`src/rtl/ksa_engine.sv`:
```
// ksa_engine: RC4 key-scheduling engine driving an external single-port S-box RAM.
// Fills S[i]=i, then (unless init_only) runs the KSA swap loop
//   j = j + S[i] + key[i mod KEY_LEN]; swap(S[i], S[j])
// using one RAM access per cycle. All outputs leave flops: the output decode
// runs on the next-state values so each output is valid during its state.
module ksa_engine #(
   parameter int DATA_W  = 8,
   parameter int KEY_LEN = 3
) (
   input  logic                      clk,
   input  logic                      reset_n,
   input  logic                      start,
   input  logic                      init_only,
   input  logic [KEY_LEN*DATA_W-1:0] key,
   output logic [DATA_W-1:0]         mem_addr,
   output logic [DATA_W-1:0]         mem_wdata,
   output logic                      mem_wren,
   input  logic [DATA_W-1:0]         mem_rdata,
   output logic                      busy,
   output logic                      done
);

   // Key index width; a one-word key still gets a 1-bit counter that is always 0.
   localparam int                KI_W    = (KEY_LEN > 1) ? $clog2(KEY_LEN) : 1;
   localparam logic [DATA_W-1:0] I_LAST  = {DATA_W{1'b1}};
   localparam logic [KI_W-1:0]   KI_LAST = KI_W'(KEY_LEN - 1);

   typedef enum logic [3:0] {
      ST_IDLE    = 4'd0,
      ST_INIT    = 4'd1,
      ST_KS_RD_I = 4'd2,
      ST_KS_LD_I = 4'd3,
      ST_KS_RD_J = 4'd4,
      ST_KS_LD_J = 4'd5,
      ST_KS_WR_I = 4'd6,
      ST_KS_WR_J = 4'd7,
      ST_DONE    = 4'd8
   } state_t;

   state_t                    state_q, state_d;
   logic [DATA_W-1:0]         i_q, i_d;
   logic [DATA_W-1:0]         j_q, j_d;
   logic [DATA_W-1:0]         si_q, si_d;
   logic [DATA_W-1:0]         sj_q, sj_d;
   logic [KI_W-1:0]           kidx_q, kidx_d;
   logic [KEY_LEN*DATA_W-1:0] key_q, key_d;
   logic                      init_only_q, init_only_d;
   logic [DATA_W-1:0]         mem_addr_q, mem_addr_d;
   logic [DATA_W-1:0]         mem_wdata_q, mem_wdata_d;
   logic                      mem_wren_q, mem_wren_d;
   logic                      busy_q, busy_d;
   logic                      done_q, done_d;

   // Select key word idx; word 0 is the most significant word of the key bus.
   function automatic logic [DATA_W-1:0] key_word(
      input logic [KEY_LEN*DATA_W-1:0] k,
      input logic [KI_W-1:0]           idx
   );
      logic [DATA_W-1:0] w;
      w = k[KEY_LEN*DATA_W-1 -: DATA_W];
      for (int n = 1; n < KEY_LEN; n++) begin
         if (idx == KI_W'(n)) begin
            w = k[(KEY_LEN-n)*DATA_W-1 -: DATA_W];
         end else begin
            w = w;
         end
      end
      return w;
   endfunction

   // Next-state and datapath: fill sweep, then the six-cycle read/read/swap loop per i.
   always_comb begin
      state_d     = state_q;
      i_d         = i_q;
      j_d         = j_q;
      si_d        = si_q;
      sj_d        = sj_q;
      kidx_d      = kidx_q;
      key_d       = key_q;
      init_only_d = init_only_q;
      case (state_q)
         ST_IDLE: begin
            if (start) begin
               // Key and mode are captured here so later changes cannot disturb the run.
               key_d       = key;
               init_only_d = init_only;
               i_d         = '0;
               j_d         = '0;
               kidx_d      = '0;
               state_d     = ST_INIT;
            end else begin
               state_d = ST_IDLE;
            end
         end
         ST_INIT: begin
            if (i_q == I_LAST) begin
               i_d    = '0;
               j_d    = '0;
               kidx_d = '0;
               if (init_only_q) begin
                  state_d = ST_DONE;
               end else begin
                  state_d = ST_KS_RD_I;
               end
            end else begin
               i_d     = i_q + DATA_W'(1);
               state_d = ST_INIT;
            end
         end
         ST_KS_RD_I: begin
            state_d = ST_KS_LD_I;
         end
         ST_KS_LD_I: begin
            // Sum wraps naturally at DATA_W bits, i.e. modulo the S-box depth.
            si_d    = mem_rdata;
            j_d     = j_q + mem_rdata + key_word(key_q, kidx_q);
            state_d = ST_KS_RD_J;
         end
         ST_KS_RD_J: begin
            state_d = ST_KS_LD_J;
         end
         ST_KS_LD_J: begin
            sj_d    = mem_rdata;
            state_d = ST_KS_WR_I;
         end
         ST_KS_WR_I: begin
            state_d = ST_KS_WR_J;
         end
         ST_KS_WR_J: begin
            // Separate wrapping counter: KEY_LEN need not divide the S-box depth.
            if (kidx_q == KI_LAST) begin
               kidx_d = '0;
            end else begin
               kidx_d = kidx_q + KI_W'(1);
            end
            if (i_q == I_LAST) begin
               state_d = ST_DONE;
            end else begin
               i_d     = i_q + DATA_W'(1);
               state_d = ST_KS_RD_I;
            end
         end
         ST_DONE: begin
            state_d = ST_IDLE;
         end
         default: begin
            state_d = ST_IDLE;
         end
      endcase
   end

   // Output decode from the next state so every RAM strobe comes straight from a flop.
   always_comb begin
      mem_addr_d  = '0;
      mem_wdata_d = '0;
      mem_wren_d  = 1'b0;
      busy_d      = 1'b1;
      done_d      = 1'b0;
      case (state_d)
         ST_IDLE: begin
            busy_d = 1'b0;
         end
         ST_INIT: begin
            mem_addr_d  = i_d;
            mem_wdata_d = i_d;
            mem_wren_d  = 1'b1;
         end
         ST_KS_RD_I: begin
            mem_addr_d = i_d;
         end
         ST_KS_LD_I: begin
            mem_addr_d = i_d;
         end
         ST_KS_RD_J: begin
            mem_addr_d = j_d;
         end
         ST_KS_LD_J: begin
            mem_addr_d = j_d;
         end
         ST_KS_WR_I: begin
            // When i==j both writes carry the same word to the same address.
            mem_addr_d  = i_d;
            mem_wdata_d = sj_d;
            mem_wren_d  = 1'b1;
         end
         ST_KS_WR_J: begin
            mem_addr_d  = j_d;
            mem_wdata_d = si_d;
            mem_wren_d  = 1'b1;
         end
         ST_DONE: begin
            done_d = 1'b1;
         end
         default: begin
            busy_d = 1'b0;
         end
      endcase
   end

   // State, datapath and output registers with synchronous active-low reset.
   always_ff @(posedge clk) begin
      if (!reset_n) begin
         state_q     <= ST_IDLE;
         i_q         <= '0;
         j_q         <= '0;
         si_q        <= '0;
         sj_q        <= '0;
         kidx_q      <= '0;
         key_q       <= '0;
         init_only_q <= 1'b0;
         mem_addr_q  <= '0;
         mem_wdata_q <= '0;
         mem_wren_q  <= 1'b0;
         busy_q      <= 1'b0;
         done_q      <= 1'b0;
      end else begin
         state_q     <= state_d;
         i_q         <= i_d;
         j_q         <= j_d;
         si_q        <= si_d;
         sj_q        <= sj_d;
         kidx_q      <= kidx_d;
         key_q       <= key_d;
         init_only_q <= init_only_d;
         mem_addr_q  <= mem_addr_d;
         mem_wdata_q <= mem_wdata_d;
         mem_wren_q  <= mem_wren_d;
         busy_q      <= busy_d;
         done_q      <= done_d;
      end
   end

   assign mem_addr  = mem_addr_q;
   assign mem_wdata = mem_wdata_q;
   assign mem_wren  = mem_wren_q;
   assign busy      = busy_q;
   assign done      = done_q;

endmodule

```
`config.mk`:
```
export PLATFORM = asap7
export DESIGN_NAME = ksa_engine
export DESIGN_NICKNAME = d
export VERILOG_FILES = /design/src/rtl/ksa_engine.sv
export SDC_FILE = /design/constraint.sdc
export NUM_CORES = 1
export LEC_CHECK = 0
export BUFFER_PORTS_ARGS = -buffer_cell BUFx2_ASAP7_75t_R
export CAP_MARGIN = 20
export CELL_PAD_IN_SITES_DETAIL_PLACEMENT = 0
export CELL_PAD_IN_SITES_GLOBAL_PLACEMENT = 1
export CORE_UTILIZATION = 50
export CORNER = BC
export CTS_CLUSTER_DIAMETER = 5
export DETAILED_ROUTE_END_ITERATION = 8
export PLACE_DENSITY_LB_ADDON = 0.1
export REMOVE_ABC_BUFFERS = 1
export SLEW_MARGIN = 30
export SYNTH_ARGS = -nofsm -noshare
export SYNTH_HDL_FRONTEND = slang
export SYNTH_SLANG_ARGS = --single-unit
```
`constraint.sdc`:
```
# times in ps, capacitances in fF
create_clock -name clk -period 940 [get_ports clk]
set_input_delay 282 -clock clk [delete_from_list [all_inputs] [get_ports clk]]
set_output_delay 282 -clock clk [all_outputs]
set_load 2 [all_outputs]
```
`asap7_excerpts/config.mk`:
```
# Excerpt of asap7/config.mk
# A value set with ?= is a default, which the design's own settings replace.
export DONT_USE_CELLS          = *x1p*_ASAP7* *xp*_ASAP7*
export DONT_USE_CELLS          += SDF* ICG*
export MIN_ROUTING_LAYER       ?= M2
export MIN_CLK_ROUTING_LAYER   ?= M4
export MAX_ROUTING_LAYER       ?= M7
```
`asap7_excerpts/tech.lef`:
```
# Excerpt of asap7/lef/asap7_tech_1x_201209.lef
LAYER M1
  TYPE ROUTING ;
  DIRECTION VERTICAL ;
  PITCH 0.036 ;
  WIDTH 0.018 ;
END M1
LAYER M2
  TYPE ROUTING ;
  DIRECTION HORIZONTAL ;
  WIDTH 0.018 ;
  PITCH 0.045 0.036 ;
END M2
LAYER M3
  TYPE ROUTING ;
  DIRECTION VERTICAL ;
  PITCH 0.036 ;
  WIDTH 0.018 ;
END M3
LAYER M4
  TYPE ROUTING ;
  DIRECTION HORIZONTAL ;
  PITCH 0.048 ;
  WIDTH 0.024 ;
END M4
LAYER M5
  TYPE ROUTING ;
  DIRECTION VERTICAL ;
  PITCH 0.048 ;
  WIDTH 0.024 ;
END M5
LAYER M6
  TYPE ROUTING ;
  DIRECTION HORIZONTAL ;
  PITCH 0.064 ;
  WIDTH 0.032 ;
END M6
LAYER M7
  TYPE ROUTING ;
  DIRECTION VERTICAL ;
  PITCH 0.064 ;
  WIDTH 0.032 ;
  TYPE ROUTING ;
  DIRECTION VERTICAL ;
END M7
# Excerpt of asap7/lef/asap7sc7p5t_28_R_1x_220121a.lef
SITE asap7sc7p5t
  CLASS CORE ;
  SIZE 0.054 BY 0.270 ;
END asap7sc7p5t
```
`asap7_excerpts/setRC.tcl`:
```
# Excerpt of asap7/setRC.tcl
# Resistance in kohm and capacitance in fF, per um of wire. Final timing uses extracted values instead.
set_layer_rc -layer M2 -resistance 4.62311E-02 -capacitance 1.84542E-01
set_layer_rc -layer M3 -resistance 3.63251E-02 -capacitance 1.53955E-01
set_layer_rc -layer M4 -resistance 2.03083E-02 -capacitance 1.89434E-01
set_layer_rc -layer M5 -resistance 1.93005E-02 -capacitance 1.71593E-01
set_layer_rc -layer M6 -resistance 1.18619E-02 -capacitance 1.76146E-01
set_layer_rc -layer M7 -resistance 1.25311E-02 -capacitance 1.47030E-01
set_wire_rc -signal -resistance 3.23151E-02 -capacitance 1.73323E-01
set_wire_rc -clock -resistance 5.13971E-02 -capacitance 1.44549E-01
```
`asap7_excerpts/cells.lib`:
```
/* An excerpt, not the whole library; the values are those that the flow read. Cells: for some kinds
   of gate, the type with the most total area after synthesis of the first run. Some cells of the
   worst setup path after layout of the first run are included. Delay tables are given for some arcs
   of that path, cut to the rows and columns near its slews and loads. Where several tables fit an
   arc's edges, the slowest sets its delay; tables that set no delay on this path are left out.
   Units and nominal conditions, the same in each file, are given once. Other cells, attributes and
   tables are omitted. */
/* asap7/lib/NLDM/asap7sc7p5t_AO_RVT_FF_nldm_211120.lib.gz */
library (asap7sc7p5t_AO_RVT_FF_nldm_211120) {
  delay_model : table_lookup;
  capacitive_load_unit (1,ff);
  leakage_power_unit : "1pW";
  time_unit : "1ps";
  voltage_unit : "1V";
  input_threshold_pct_fall : 50;
  input_threshold_pct_rise : 50;
  nom_temperature : 0;
  nom_voltage : 0.77;
  output_threshold_pct_fall : 50;
  output_threshold_pct_rise : 50;
  slew_lower_threshold_pct_fall : 10;
  slew_lower_threshold_pct_rise : 10;
  slew_upper_threshold_pct_fall : 90;
  slew_upper_threshold_pct_rise : 90;
  operating_conditions (PVT_0P77V_0C) {
    process : 1;
    temperature : 0;
    voltage : 0.77;
  }
  lu_table_template (delay_template_7x7_x1) {
    variable_1 : input_net_transition;
    variable_2 : total_output_net_capacitance;
  }
  cell (AO221x1_ASAP7_75t_R) {
    area : 0.1458;
    pin (Y) {
      direction : output;
      function : "(A1 * A2) + (B1 * B2) + (C)";
      max_capacitance : 46.08;
      timing () {
        related_pin : "B2";
        timing_sense : positive_unate;
        timing_type : combinational;
        when : "(A1 * !A2 * B1 * !C)";
        cell_fall (delay_template_7x7_x1) {
          index_1 ("10, 20");
          index_2 ("0.72, 1.44");
          values ( \
            "20.8026, 23.3764", \
            "23.7469, 26.3068" \
          );
        }
      }
    }
    pin (A1) {
      direction : input;
      capacitance : 0.524398;
    }
    pin (A2) {
      direction : input;
      capacitance : 0.490212;
    }
    pin (B1) {
      direction : input;
      capacitance : 0.570435;
    }
    pin (B2) {
      direction : input;
      capacitance : 0.537586;
    }
    pin (C) {
      direction : input;
      capacitance : 0.534412;
    }
  }
}
/* asap7/lib/NLDM/asap7sc7p5t_INVBUF_RVT_FF_nldm_220122.lib.gz */
library (asap7sc7p5t_INVBUF_RVT_FF_nldm_211120) {
  lu_table_template (delay_template_7x7_x1) {
    variable_1 : input_net_transition;
    variable_2 : total_output_net_capacitance;
  }
  cell (BUFx2_ASAP7_75t_R) {
    area : 0.0729;
    pin (Y) {
      direction : output;
      function : "A";
      max_capacitance : 92.16;
      timing () {
        related_pin : "A";
        timing_sense : positive_unate;
        timing_type : combinational;
        cell_rise (delay_template_7x7_x1) {
          index_1 ("5, 10");
          index_2 ("1.44, 2.88");
          values ( \
            "12.833, 15.1458", \
            "14.375, 16.6819" \
          );
        }
      }
    }
    pin (A) {
      direction : input;
      capacitance : 0.577042;
    }
  }
}
/* asap7/lib/NLDM/asap7sc7p5t_OA_RVT_FF_nldm_211120.lib.gz */
library (asap7sc7p5t_OA_RVT_FF_nldm_211120) {
  cell (OA211x2_ASAP7_75t_R) {
    area : 0.11664;
    leakage_power () {
      value : 109.87;
    }
    pin (Y) {
      direction : output;
      function : "(A1 * B * C) + (A2 * B * C)";
      max_capacitance : 92.16;
    }
    pin (A1) {
      direction : input;
      capacitance : 0.541166;
    }
    pin (A2) {
      direction : input;
      capacitance : 0.570419;
    }
    pin (B) {
      direction : input;
      capacitance : 0.437017;
    }
    pin (C) {
      direction : input;
      capacitance : 0.447261;
    }
  }
}
/* asap7/lib/NLDM/asap7sc7p5t_SIMPLE_RVT_FF_nldm_211120.lib.gz */
library (asap7sc7p5t_SIMPLE_RVT_FF_nldm_250407) {
  lu_table_template (delay_template_7x7) {
    variable_1 : input_net_transition;
    variable_2 : total_output_net_capacitance;
  }
  cell (AND2x2_ASAP7_75t_R) {
    area : 0.08748;
    pin (Y) {
      direction : output;
      function : "(A * B)";
      max_capacitance : 92.16;
      timing () {
        related_pin : "A";
        timing_sense : positive_unate;
        timing_type : combinational;
        cell_fall (delay_template_7x7) {
          index_1 ("20, 40, 80");
          index_2 ("2.88, 5.76");
          values ( \
            "22.0731, 25.917", \
            "27.4386, 31.3662", \
            "35.0937, 39.1746" \
          );
        }
      }
    }
    pin (A) {
      direction : input;
      capacitance : 0.565527;
    }
    pin (B) {
      direction : input;
      capacitance : 0.577011;
    }
  }
  cell (FAx1_ASAP7_75t_R) {
    area : 0.20412;
    pin (CON) {
      direction : output;
      function : "(!A * !B) + (!A * !CI) + (!B * !CI)";
      max_capacitance : 46.08;
      timing () {
        related_pin : "A";
        timing_sense : negative_unate;
        timing_type : combinational;
        when : "(B * !CI)";
        cell_rise (delay_template_7x7) {
          index_1 ("10, 20, 40");
          index_2 ("1.44, 2.88, 5.76, 11.52");
          values ( \
            "19.193, 26.6919, 41.5799, 71.2777", \
            "21.6702, 29.188, 44.1122, 73.8166", \
            "25.9933, 33.9715, 48.9465, 78.7115" \
          );
        }
      }
    }
    pin (SN) {
      direction : output;
      function : "(A * B * !CI) + (A * !B * CI) + (!A * B * CI) + (!A * !B * !CI)";
      max_capacitance : 46.08;
    }
    pin (A) {
      direction : input;
      capacitance : 2.04328;
    }
    pin (B) {
      direction : input;
      capacitance : 2.24198;
    }
    pin (CI) {
      direction : input;
      capacitance : 1.65129;
    }
  }
  cell (NAND2x1_ASAP7_75t_R) {
    area : 0.08748;
    cell_leakage_power : 73.0228;
    leakage_power () {
      value : 73.0228;
    }
    pin (Y) {
      direction : output;
      function : "(!A) + (!B)";
      max_capacitance : 46.08;
      timing () {
        related_pin : "A";
        timing_sense : negative_unate;
        timing_type : combinational;
        cell_rise (delay_template_7x7) {
          index_1 ("5, 10, 20, 40");
          index_2 ("0.72, 1.44");
          values ( \
            "7.75494, 9.7572", \
            "9.39398, 11.4082", \
            "12.2943, 14.6909", \
            "16.4925, 19.5726" \
          );
        }
      }
    }
    pin (A) {
      direction : input;
      capacitance : 1.07898;
    }
    pin (B) {
      direction : input;
      capacitance : 1.08055;
    }
  }
}
/* asap7/lib/NLDM/asap7sc7p5t_SEQ_RVT_FF_nldm_220123.lib */
library (asap7sc7p5t_SEQ_RVT_FF_nldm_220123) {
  cell (DFFHQNx1_ASAP7_75t_R) {
    area : 0.2916;
    leakage_power () {
      value : 150.698;
    }
    pin (QN) {
      direction : output;
      function : "IQN";
      max_capacitance : 46.08;
    }
    pin (CLK) {
      direction : input;
      capacitance : 0.52201;
    }
    pin (D) {
      direction : input;
      capacitance : 0.62135;
    }
    ff (IQN,IQNN) {
      clocked_on : "CLK";
      next_state : "!D";
    }
  }
}
```
# ---- After elaboration in Yosys (flattened, before gate mapping)
# Cells that the tools add are included.
dict set report op_classes {
  n_addsub 4
  eq_ne 20
  muxes 26
  n_reduce_logical 8
}
# cell n
set ops {}
lappend ops {{two-way mux 8 bit} 10}
lappend ops {{one-hot mux 8 bit (3 select lines)} 3}
lappend ops {{== test 4 x 3 -> 1 bit, second input constant} 8}
lappend ops {{one-hot mux 4 bit (8 select lines)} 1}
lappend ops {{adder 8 bit} 2}
lappend ops {{== test 4 x 2 -> 1 bit, second input constant} 4}
lappend ops {{one-hot mux 8 bit (2 select lines)} 1}
lappend ops {{two-way mux 4 bit} 3}
lappend ops {{adder 8 x 1 -> 8 bit, second input constant} 1}
lappend ops {{== test 4 x 1 -> 1 bit, second input constant} 2}
lappend ops {{== test 8 bit, second input constant} 1}
lappend ops {{OR reduction 8 bit} 1}
lappend ops {{two-way mux 2 bit} 3}
lappend ops {{one-hot mux 2 bit (3 select lines)} 1}
lappend ops {{OR reduction 3 bit} 2}
lappend ops {{== test 4 bit, second input constant} 1}
lappend ops {{zero test 4 bit} 1}
lappend ops {{two-way mux 1 bit} 4}
lappend ops {{inequality test 2 bit, second input constant} 2}
lappend ops {{OR reduction 4 bit} 1}
lappend ops {{AND reduction 3 bit} 1}
lappend ops {{nonzero test 3 bit} 1}
lappend ops {{adder 2 x 1 -> 2 bit, second input constant} 1}
lappend ops {{== test 2 x 1 -> 1 bit, second input constant} 1}
lappend ops {{2 further kinds} 2}
dict set report word_totals {
  reg_bits 82
  input_bits 36
  out_inout_bits 19
}

# ---- Depth between registers and ports, before layout
# Gate-level depths: netlist of the first run.
dict set report logic_depth {
  ltp_word 7
  mapped_depth 15
}

# ---- Least setup slack after synthesis of the first run
# Ideal clock, no wire load.
dict set report synth_path {
  kind {input to register}
  start {input port mem_rdata[1]}
  end {register j_q[7]}
  setup_ps 15.1
  arrival_time_ps 494.6
  required_ps 924.9
  setup_slack_ps 430.3
  cell_stages 11
  cell_sequence {INVx1 FAx1 AND2x2 FAx1 INVx1 MAJx2 AO221x1 NAND2x1 XNOR2x2 AND2x2 OA21x2}
}
dict set report synth_between {
  elab_chain_len 3
}
# element line_no
set synth_lines {}
lappend synth_lines {{start, declared} 18} ;# input logic [DATA_W-1:0] mem_rdata,
lappend synth_lines {{adder 8 bit (2 in a row)} 116} ;# j_d = j_q + mem_rdata + key_word(key_q, kidx_q);
lappend synth_lines {{one-hot mux 8 bit (3 select lines)} 81} ;# case (state_q)
lappend synth_lines {{end signal, assigned} 219} ;# j_q <= j_d;
lappend synth_lines {{end, declared} 42} ;# logic [DATA_W-1:0] j_q, j_d;
# Every way passes these cells.
# A chain may end at the register's enable or synchronous reset.

# ---- Worst setup path after layout of the first run
# Same ends and word-level chain as after synthesis.

# ---- Use of the excerpt's cells after synthesis of the first run
# cell n area_um2
set synth_cell_usage {}
lappend synth_cell_usage {DFFHQNx1 73 21.287}
lappend synth_cell_usage {NAND2x1 42 3.674}
lappend synth_cell_usage {OA211x2 31 3.616}
lappend synth_cell_usage {AND2x2 35 3.062}
lappend synth_cell_usage {FAx1 8 1.633}
lappend synth_cell_usage {BUFx2 21 1.531}
lappend synth_cell_usage {AO221x1 1 0.146}
lappend synth_cell_usage {{other types (28)} 210 20.776}
lappend synth_cell_usage {{all cells} 421 55.725}

# ---- Worst setup path after layout of the first run, arc by arc
# Extracted parasitics: loads include the wires, and delays are computed at the effective capacitance, not at the whole load.
dict set report layout_path_start {
  kind {input to register}
  input_arrival_ps 282.0
}
# cell arc edge_in_out wire_delay_in_ps in_slew_ps load_cap_fF arc_delay_ps
set layout_path_arcs {}
lappend layout_path_arcs {BUFx2 A->Y rise->rise 0.0 0.1 2.29 12.6}
lappend layout_path_arcs {INVx1 A->Y rise->fall 0.3 10.2 2.23 9.8}
lappend layout_path_arcs {FAx1 A->CON fall->rise 0.2 13.6 3.43 30.4}
lappend layout_path_arcs {FAx1 CON->SN rise->fall 0.0 55.2 1.85 21.6}
lappend layout_path_arcs {AND2x2 A->Y fall->fall 0.1 40.6 2.95 27.6}
lappend layout_path_arcs {FAx1 CI->CON fall->rise 0.1 11.9 1.80 21.3}
lappend layout_path_arcs {INVx1 A->Y rise->fall 0.1 45.7 0.83 10.3}
lappend layout_path_arcs {MAJx2 A->Y fall->fall 0.1 13.1 1.79 21.7}
lappend layout_path_arcs {AO221x1 B2->Y fall->fall 0.2 10.2 1.14 22.3}
lappend layout_path_arcs {NAND2x1 A->Y fall->rise 0.1 11.1 1.16 10.9}
lappend layout_path_arcs {XNOR2x2 B->Y rise->rise 0.1 12.7 0.60 21.1}
lappend layout_path_arcs {AND2x2 B->Y rise->rise 0.0 6.4 1.40 14.9}
lappend layout_path_arcs {OA21x2 A1->Y rise->rise 0.1 9.7 0.88 16.1}
dict set report layout_path_end {
  arrival_time_ps 524.1
  required_ps 977.7
  setup_slack_ps 453.6
}

==> results.json, run 1 <==
{
  "status": "finished, final reports clean",
  "m4WireLength_um": 76,
  "grt_pass1_wl_um": 1670,
  "synth_comb_area_leader": "compound AO/OA/AOI/OAI gates",
  "finalNetCount": 505,
  "worstPathCellList": "BUFx2, INVx1, FAx1, AND2x2, FAx1, INVx1, MAJx2, AO221x1, NAND2x1, XNOR2x2, AND2x2, OA21x2",
  "yosys.area_share.simple_pct": 21.8,
  "cp.required_ps": 978,
  "drc": 0,
  "cp-start-kind": "primary input",
  "area_delta_synth_final_pct": 10.0,
  "clockBufferDepth": 2,
  "synth_cell_type_count": 35,
  "num_vias": 3735,
  "clkTransAtPathRegs_ps": 26,
  "yosys.area_share.adder_pct": 3.64,
  "p_per_area_nw_per_um2": 3960,
  "root_buffer": "BUFx2",
  "dp_hpwl_um": 721,
  "ir_drop_v": 0.00182,
  "drv_slew": 0,
  "critical_path_class": "primary input to register",
  "critPathSlowestCell": "FAx1",
  "syn_inst": 421,
  "ff2ff_path_depth": 13,
  "synth_area_sq_um": 55.7,
  "final_cell_mix": "DFFHQNx1 (73), BUFx2 (64), INVx1 (46), NAND2x1 (42), AND2x2 (35)",
  "io_buffers": 54,
  "postRouteAntennaNets": 0,
  "top_layer_used": "M5",
  "viasPerCell": 6.90,
  "clock_latency_ps": 47,
  "fin_crit_ps": 486,
  "cp-end-kind": "register",
  "wl_m2_um": 452,
  "finalCritPeriodShare_pct": 51.7,
  "cts-resized-gates": 0,
  "synth_seq_area_share_pct": 38.2,
  "core_area_sq_um": 108,
  "gp_congestion": 0.550,
  "path_max_fanout": 3,
  "cp.arrival_ps": 524,
  "utilization_pct": 56.8,
  "finalSetupViolations": 0,
  "placement_rows": 38,
  "wl_um": 1040,
  "synth_compound_area_share_pct": 24.5,
  "die-area_sq_um": 158,
  "grt_use_total_pct": 8.14,
  "clock-sinks": 73,
  "hold_depth": 2,
  "m3_length_um": 480,
  "hold_violations": 0,
  "hold_class": "register to register",
  "tns_ps": 0,
  "synth_xor_xnor_area_share_pct": 4.32,
  "diodes": 0,
  "wl_per_cell_um": 1.93,
  "drive_above_1_share_pct": 41.1,
  "worstMarginPinSlew_ps": 166,
  "skew_ps": 3.98,
  "max_freq_ghz": 2.06,
  "fill_cells": 593,
  "layout_commonest_cell": "DFFHQNx1",
  "grt_pass1_vias": 3436,
  "synth_warnings": 1,
  "cap_violations": 0,
  "io_pins": 55,
  "dr.pass1.iters": 4,
  "rsz0062_at_grt": "no",
  "cts.htree.levels": 3,
  "dr.first_iter.drc_count": 61,
  "initial_core_util_pct": 51.6,
  "cts_setup_buffers": 0,
  "cts_tree": "done",
  "leakagePower_uw": 0.0395,
  "grt_max_degree": 69,
  "die_y_um": 12.6,
  "avgSynthCellArea_sq_um": 0.132,
  "yosys_register_bits": 73,
  "grt-ovfl-total": 0,
  "cts_inserted_buffers": 9,
  "ctsHoldBuffers": 0,
  "slowest_delay_ps": 52,
  "die_w_um": 12.6,
  "slew_headroom_pct": 48.2
}
==> routing by layer <==
layer  track usage (%)  up-vias
M7                   0        -
M6                   0        0
M5                3.03        0
M4                2.71       35
M3                14.7      165
M2                19.7     2036
M1                   -     1499
==> flip-flops by register name, summed over array words and instances, names as in the netlist, 2 cells and up <==
signal,cells
j_q,8
state_q,3
key_q,24
mem_addr,8
kidx_q,2
mem_wdata,8
si_q,8
i_q,8
==> synth_stat cells <==
cell,count,area share [%]
DFFHQNx1,73,38
INVx1,46,3.6
NAND2x1,42,6.6
AND2x2,35,5.5
OA211x2,31,6.5
BUFx2,21,2.7
AO21x1,19,3.0
AND3x1,15,2.4
OA21x2,15,2.7
NOR2x1,13,2.0
OR3x1,12,1.9
OAI21x1,11,2.3
XNOR2x2,10,2.9
AO22x1,9,2.1
FAx1,8,2.9
OAI22x1,8,2.1
OA22x2,7,1.8
AOI21x1,5,1.0
OR2x2,5,0.78
XOR2x2,5,1.4
AO222x2,4,1.3
AO32x1,4,0.84
AND4x1,3,0.55
BUFx6f,3,0.78
MAJx2,3,0.71
AND2x4,2,0.52
BUFx3,2,0.31
OR2x6,2,0.63
OR4x1,2,0.37
AND5x1,1,0.21
AO221x1,1,0.26
AOI211x1,1,0.31
AOI22x1,1,0.26
OR3x2,1,0.18
OR5x2,1,0.24
==> area by class of cell <==
class	count	area (sq um)	area share (%)
Clock inverter	1	0.0729	0.119
Clock buffer	14	1.43	2.33
Inverter	46	2.01	3.28
Sequential cell	73	21.3	34.7
Tap cell	76	2.22	3.61
Timing Repair Buffer	55	4.02	6.56
Multi-Input combinational cell	276	30.3	49.4
==> critical path, delay by kind of cell <==
family / cells / cell delay (ps)
AOI/OAI and AO/OA: 2 / 38
xor gates and xnor gates: 1 / 21
adders and majority gates: 3 / 95
buffers and inverters: 3 / 33
and+or+nand+nor: 3 / 53
==> kinds of logic (layout without fill, tap and decap cells) <==
group / count (synthesis) / count (layout)
and+or+nand+nor: 134 / 134
AOI/OAI and AO/OA: 116 / 116
DFF: 73 / 73
buffers and inverters: 72 / 116
xor gates and xnor gates: 15 / 15
adders and majority gates: 11 / 11
==> stage by stage <==
step                      std cells  instance area [sq um]  worst slack, ps  total power (uW)  hold slack, ps
after floorplan                 395                   53.6              430               164            47.6
after global placement          526                   59.8              406               172            49.6
after detailed placement        526                   59.8              402               173            49.1
after CTS                       541                   61.3              455               244            50.5
after global routing            541                   61.3              450               250            51.9
final                           541                   61.3              454               243            50.4
==> where the power goes <==
part / internal (uW) / total (uW) / switching [uW]
Combinational: 22.2 / 43.0 / 20.8
Sequential: 121 / 125 / 3.66
Clock: 34.1 / 74.9 / 40.9
Total: 178 / 243 / 65.4
==> worst paths after layout <==
kind                                        startpoint                end  slack (ps)
worst max register to register  kidx_q[1]$_SDFFE_PN0P_  j_q[7]$_SDFF_PN0_         551
worst min register to register       j_q[3]$_SDFF_PN0_  j_q[3]$_SDFF_PN0_          50
worst max-delay path                      mem_rdata[1]  j_q[7]$_SDFF_PN0_         454
worst min-delay path                 j_q[3]$_SDFF_PN0_  j_q[3]$_SDFF_PN0_          50
Note: power is estimated with default switching activity, not from simulation.
==> run 2: changes to the inputs <==
--- a/config.mk
+++ b/config.mk
@@ -9,7 +9,7 @@
 export CAP_MARGIN = 20
 export CELL_PAD_IN_SITES_DETAIL_PLACEMENT = 0
 export CELL_PAD_IN_SITES_GLOBAL_PLACEMENT = 1
-export CORE_UTILIZATION = 50
+export CORE_UTILIZATION = 46
 export CORNER = BC
 export CTS_CLUSTER_DIAMETER = 5
 export DETAILED_ROUTE_END_ITERATION = 8
==> constraint.sdc (replaced) <==
# times in ps, capacitances in fF
create_clock -name clk -period 485 [get_ports clk]
set_input_delay 145.5 -clock clk [delete_from_list [all_inputs] [get_ports clk]]
set_output_delay 145.5 -clock clk [all_outputs]
set_load 2 [all_outputs]
==> run 2 against run 1 <==
Compared with the run above: sequential share of layout area shrank 0.22 points; clock-buffer cell count increased by 1; routed wire length up 2.4%; register-to-register slack lost 450 ps; power is 100% higher; global-route usage is 0.12 points lower; die area grew 7.3%; design area grew 0.64%; largest cell class unchanged; worst setup slack worse by 360 ps; critical endpoint is now mem_addr[7]$_SDFF_PN0_; clock power up 110%; flip-flop and latch count unchanged; clock skew is 1.5 ps lower.
==> results.json, run 2 (synthesized netlist as in run 1, its figures left out) <==
{
  "utilization_pct": 52.1,
  "grtUsagem4_pct": 2.75,
  "fin_ws_ps": 97.6,
  "fin_crit_ps": 387,
  "seq_area_sq_um": 21.3,
  "area_delta_synth_final_pct": 10.8,
  "place_ws_ps": 82.4,
  "final_cell_mix": "DFFHQNx1 (73), BUFx2 (56), INVx1 (46), NAND2x1 (42), AND2x2 (35)",
  "initial_core_util_pct": 47.1,
  "clockBufferDepth": 2,
  "path_buf_inv": 1,
  "dp_hpwl_um": 755,
  "drc": 0,
  "m2_usage_pct": 18.6,
  "clock_power_share_pct": 32.6,
  "skew_ps": 2.53,
  "root_buffer": "BUFx4",
  "cp-end-kind": "register",
  "p_per_area_nw_per_um2": 7860,
  "critPathMostFrequentCell": "NAND2x1",
  "layout_commonest_cell": "DFFHQNx1",
  "reg2reg_from": "kidx_q[1]$_SDFFE_PN0P_",
  "clkTransAtPathRegs_ps": 17,
  "grt-ovfl-total": 0,
  "wl_um": 1070,
  "fill_cells": 645,
  "io_buffers": 54,
  "clock-sinks": 73,
  "drv_slew": 0,
  "clock_latency_ps": 47,
  "switching_power_uw": 127,
  "cts_setup_buffers": 0,
  "top_usage_layer": "M2",
  "diodes": 0,
  "regToRegSetupSlack_ps": 98,
  "crit_family": "compound AO/OA/AOI/OAI gates",
  "dr.pass1.iters": 4,
  "core_area_sq_um": 118,
  "dr.first_iter.drc_count": 103,
  "cts_tree": "done",
  "slowest_delay_ps": 92,
  "power.internal_uw": 358,
  "num_vias": 3713,
  "worstMarginPinSlew_ps": 167,
  "die-area_sq_um": 169,
  "slew_headroom_pct": 47.7,
  "cp-start-kind": "register",
  "viasPerCell": 6.80,
  "ir_drop_v": 0.00357,
  "postRouteAntennaNets": 0,
  "wl_per_cell_um": 1.95,
  "p_comb_share_pct": 17.3,
  "die_w_um": 13.0,
  "leakagePower_uw": 0.0397,
  "ctsHoldBuffers": 0,
  "rsz0062_at_grt": "no",
  "path_max_fanout": 9,
  "cp.required_ps": 523,
  "finalCritPeriodShare_pct": 79.9,
  "gp_congestion": 0.563,
  "io_pins": 55,
  "totalPowerFinal_uw": 485,
  "critPathSlowestCell": "FAx1",
  "die_y_um": 13.0,
  "worstPathCellList": "NAND2x1, NAND2x1, OAI21x1, FAx1, OA211x2, AO21x1, INVx1, NAND2x1, XNOR2x2, AND2x2, OA21x2",
  "hold_class": "register to register",
  "cts.htree.levels": 3,
  "largest_register_ffs": 24,
  "crit_path_end": "mem_addr[7]$_SDFF_PN0_",
  "cts_inserted_buffers": 9,
  "multi_input_area_sq_um": 30.3,
  "ff2ff_path_depth": 11,
  "swShare_pct": 26.2,
  "crit_cells": 11,
  "cap_violations": 0,
  "tns_ps": 0,
  "critPathLaunch": "kidx_q[1]$_SDFFE_PN0P_",
  "use_m3_pct": 15.7,
  "grt_use_total_pct": 8.02,
  "cp.arrival_ps": 426,
  "grt_pass1_wl_um": 1720,
  "placement_rows": 40,
  "rr_endpoint": "mem_addr[7]$_SDFF_PN0_",
  "drive_above_1_share_pct": 41.2,
  "pwr-share-seq_pct": 50.2,
  "hold_violations": 0,
  "status": "finished, final reports clean",
  "critical_path_class": "register to register",
  "grt_max_degree": 69,
  "grt_pass1_vias": 3467,
  "cts-resized-gates": 0,
  "finalNetCount": 505,
  "regMostFlops": "key_q",
  "finalSetupViolations": 0,
  "max_freq_ghz": 2.58
}
run 2: cell count changes in the layout (fill, tap and decap cells not counted):
cell | previous run | this run
BUFx4 | 0 | 9
BUFx2 | 64 | 56
BUFx4f | 2 | 3
BUFx3 | 1 | 0
BUFx12 | 2 | 1
BUFx6f | 0 | 1
run 2: power by group through the flow:
stage          sequential [uW]  clock (uW)  combinational, uW
2_1_floorplan              251           0               67.3
3_3_place_gp               252           0               83.4
3_5_place_dp               252           0               83.6
4_1_cts                    244         159               83.8
5_1_grt                    244         166               87.7
6_report                   243         158               83.9
run 2: worst min-delay path by stage:
stage | from | end | slack, ps | cells after the start
final | j_q[3]$_SDFF_PN0_ | j_q[3]$_SDFF_PN0_ | 50 | 2
after global routing | j_q[3]$_SDFF_PN0_ | j_q[3]$_SDFF_PN0_ | 51 | 2
after CTS | j_q[3]$_SDFF_PN0_ | j_q[3]$_SDFF_PN0_ | 50 | 2
after detailed placement | j_q[3]$_SDFF_PN0_ | j_q[3]$_SDFF_PN0_ | 50 | 2
after global placement | j_q[5]$_SDFF_PN0_ | j_q[5]$_SDFF_PN0_ | 50 | 2
after floorplan | j_q[3]$_SDFF_PN0_ | j_q[3]$_SDFF_PN0_ | 48 | 2
run 2: tightest hold or removal path: stages, from the launching register on:
cell	delay, ps
DFFHQNx1	41
OAI22x1	8
AND2x2	14
run 2: area by class of cell:
| type | count | area share (%) |
|---|---|---|
| tap | 80 | 3.78 |
| clock inverter | 1 | 0.118 |
| inverter | 46 | 3.26 |
| timing repair buffer | 55 | 6.61 |
| multi-input combinational | 276 | 49.1 |
| sequential | 73 | 34.5 |
| clock buffer | 15 | 2.67 |
run 2: layer usage:
metal | vias up | share of wire (%) | routed length, um
M1 | 1500 | - | -
M2 | 2023 | 42 | 447
M3 | 160 | 49 | 518
M4 | 30 | 7.0 | 75
M5 | 0 | 2.3 | 25
M6 | 0 | 0 | 0
M7 | - | 0 | 0
run 2: per-stage QoR:
stage / hold WS, ps / cells / instance area [sq um]
after floorplan: 47.6 / 395 / 53.6
after global placement: 49.6 / 530 / 60.0
after detailed placement: 49.8 / 530 / 60.0
after CTS: 50.3 / 546 / 61.7
after global routing: 51.3 / 546 / 61.7
final: 50.4 / 546 / 61.7
==> run 3: changes to the inputs <==
--- a/config.mk
+++ b/config.mk
@@ -5,11 +5,12 @@
 export SDC_FILE = /design/constraint.sdc
 export NUM_CORES = 1
 export LEC_CHECK = 0
+export ABC_AREA = 1
 export BUFFER_PORTS_ARGS = -buffer_cell BUFx2_ASAP7_75t_R
 export CAP_MARGIN = 20
 export CELL_PAD_IN_SITES_DETAIL_PLACEMENT = 0
 export CELL_PAD_IN_SITES_GLOBAL_PLACEMENT = 1
-export CORE_UTILIZATION = 46
+export CORE_UTILIZATION = 42
 export CORNER = BC
 export CTS_CLUSTER_DIAMETER = 5
 export DETAILED_ROUTE_END_ITERATION = 8
==> constraint.sdc (replaced) <==
# times in ps, capacitances in fF
create_clock -name clk -period 320 [get_ports clk]
set_input_delay 96 -clock clk [delete_from_list [all_inputs] [get_ports clk]]
set_output_delay 96 -clock clk [all_outputs]
set_load 2 [all_outputs]
==> run 3 against run 2 <==
Compared with the run above: clock skew rose by 1.1 ps; worst hold slack got worse by 5.7 ps; global-route usage rose by 0.32 points; critical path depth rose by 5; sequential share of layout area fell by 4.2 points; fmax rose by 22%; critical path type unchanged; largest cell class unchanged; largest power group unchanged; highest routed layer unchanged.
==> results.json, run 3 <==
{
  "cts_inserted_buffers": 9,
  "tns_ps": 0,
  "grt_use_total_pct": 8.34,
  "largest_register_ffs": 24,
  "core_area_sq_um": 138,
  "p_comb_share_pct": 26.3,
  "placement_rows": 43,
  "layout_commonest_cell": "INVx1",
  "dp_hpwl_um": 978,
  "slew_headroom_pct": 62.6,
  "grt_max_degree": 47,
  "wl_um": 1250,
  "max_freq_ghz": 3.16,
  "status": "finished, final reports clean",
  "placed_area_sq_um": 67.1,
  "synth_seq_area_share_pct": 35.5,
  "synth_area_leaders": "DFFHQNx1 (35%), NAND2x1 (7.7%), INVx1 (5.7%)",
  "final_cell_mix": "INVx1 (74), DFFHQNx1 (73), BUFx2 (55), NAND2x1 (52), NOR2x1 (36)",
  "synth_warnings": 1,
  "gp_congestion": 0.543,
  "diodes": 0,
  "synth_cell_type_count": 35,
  "worstHoldStart": "si_q[0]$_SDFF_PN0_",
  "num_vias": 4179,
  "grt_pass1_vias": 4108,
  "area_delta_synth_final_pct": 17.1,
  "dp.cells": 629,
  "path_max_fanout": 4,
  "cp.required_ps": 355,
  "clock-sinks": 73,
  "drc": 0,
  "io_pins": 55,
  "hold_end": "si_q[0]$_SDFF_PN0_",
  "grt_pass1_wl_um": 2030,
  "swShare_pct": 31.4,
  "ctsHoldBuffers": 0,
  "hold_violations": 0,
  "regMostFlops": "key_q",
  "reg2reg_from": "kidx_q[0]$_SDFFE_PN0P_",
  "die_w_um": 14.0,
  "critical_path_class": "register to register",
  "power.internal_uw": 595,
  "dr.pass1.iters": 4,
  "finalSetupViolations": 0,
  "ff2ff_path_depth": 16,
  "die-area_sq_um": 195,
  "utilization_pct": 51.0,
  "wl_per_cell_um": 1.92,
  "cp-start-kind": "register",
  "yosys-top-cells-count": "INVx1 (78), DFFHQNx1 (73), NAND2x1 (53)",
  "switching_power_uw": 273,
  "clock_latency_ps": 49,
  "synth_top_area_share_pct": 35.5,
  "finalNetCount": 605,
  "async_flop_share_pct": 0,
  "fin_crit_ps": 317,
  "clockBufferDepth": 2,
  "postRouteAntennaNets": 0,
  "worstMarginPinSlew_ps": 120,
  "cp-end-kind": "register",
  "synthMostInstantiatedCell": "INVx1",
  "die_y_um": 14.0,
  "dr.first_iter.drc_count": 60,
  "finalCritPeriodShare_pct": 98.9,
  "io_buffers": 54,
  "synth_top_cell_by_area": "DFFHQNx1",
  "drive_above_1_share_pct": 37.3,
  "final_area_sq_um": 70.3,
  "viasPerCell": 6.41,
  "rr_endpoint": "mem_addr[7]$_SDFF_PN0_",
  "synthFlopType": "DFFHQNx1",
  "cap_violations": 0,
  "skew_ps": 3.58,
  "cts_tree": "done",
  "cts.htree.levels": 3,
  "pwr-share-seq_pct": 43.2,
  "cp.arrival_ps": 351,
  "leakagePower_uw": 0.0446,
  "root_buffer": "BUFx4",
  "yosys_register_bits": 73,
  "regToRegSetupSlack_ps": 3,
  "avgSynthCellArea_sq_um": 0.124,
  "initial_core_util_pct": 43.5,
  "p_per_area_nw_per_um2": 12400,
  "grt-ovfl-total": 0,
  "final_cells": 652,
  "hold_depth": 2,
  "drv_slew": 0,
  "synth_area_sq_um": 60.0,
  "totalPowerFinal_uw": 868,
  "ir_drop_v": 0.00346,
  "syn_inst": 484,
  "clock_power_share_pct": 30.6,
  "hold_class": "register to register",
  "clkTransAtPathRegs_ps": 19,
  "rsz0062_at_grt": "yes"
}
[run 3: cell count changes in the layout (fill, tap and decap cells not counted), moves of 10 or more]
cell,before,now
AND2x2,35,16
AOI21x1,5,26
BUFx3,0,28
INVx1,46,74
NAND2x1,42,52
NOR2x1,13,36
OA211x2,31,21
OA21x2,15,33
OAI21x1,11,27
OR3x1,12,0
[run 3: kinds of logic after synthesis]
family | after synthesis | share of synthesized area [%]
DFF | 73 | 35.5
AOI/OAI and AO/OA | 154 | 28.6
xor gates and xnor gates | 8 | 2.14
and+or+nand+nor | 139 | 22.3
adders and majority gates | 8 | 2.72
buffers and inverters | 102 | 8.74
[run 3: power groups by stage]
stage | combinational, uW | sequential, uW | clock (uW)
finish | 228 | 375 | 265
global route | 240 | 375 | 281
CTS | 224 | 375 | 270
detailed placement | 215 | 388 | 0
global placement | 215 | 388 | 0
floorplan | 169 | 386 | 0
[run 3: final cells by class]
cell class                      count  area, sq um
Clock buffer                       12         1.55
Clock inverter                      4        0.583
Fill cell                         791         67.7
Inverter                           84         3.85
Multi-Input combinational cell    309         33.8
Sequential cell                    73         21.3
Tap cell                           86         2.51
Timing Repair Buffer               84         6.68
[run 3: how the worst max path moves through the flow]
stage	from	end	slack, ps	cells past startpoint
2_1_floorplan	start	busy$_SDFF_PN0_	-58	7
3_3_place_gp	mem_rdata[1]	mem_addr[7]$_SDFF_PN0_	-6	13
3_5_place_dp	mem_rdata[1]	mem_addr[7]$_SDFF_PN0_	-8	13
4_1_cts	kidx_q[0]$_SDFFE_PN0P_	mem_addr[5]$_SDFF_PN0_	-0.6	15
5_1_grt	kidx_q[1]$_SDFFE_PN0P_	mem_addr[7]$_SDFF_PN0_	-11	17
6_report	kidx_q[0]$_SDFFE_PN0P_	mem_addr[7]$_SDFF_PN0_	3	16
[run 3: what timing repair did]
item,4_1_cts,5_1_grt
pin swaps,18,17
endpoints found under the setup margin,2,7
setup buffers,5,2
resized for setup,7,5
[run 3: per-stage QoR]
stage	hold WS, ps	setup slack [ps]
floorplan	42.9	-58.2
global placement	44.2	-6.39
detailed placement	44.3	-8.43
CTS	44.8	-0.564
global route	46.7	-10.8
finish	44.7	3.44
[run 3: critical path: stages (launching register included)]
cell,delay (ps)
DFFHQNx1,48
NOR2x1,19
BUFx6f,17
BUFx3,13
OA21x2,17
AOI22x1,14
FAx1,45
XOR2x2,34
INVx2,7
NOR2x1,11
INVx2,9
NOR3x2,11
NOR2x1,10
AOI21x1,9
NAND2x1,11
AO21x1,17
AOI21x1,9
[run 3: per-layer routing]
layer | global-route usage, % | vias up | wire length (um)
M3 | 15.9 | 159 | 599
M1 | - | 1717 | -
M5 | 3.11 | 0 | 43
M6 | 0 | 0 | 0
M2 | 19.6 | 2260 | 529
M7 | 0 | - | 0
M4 | 2.12 | 43 | 79
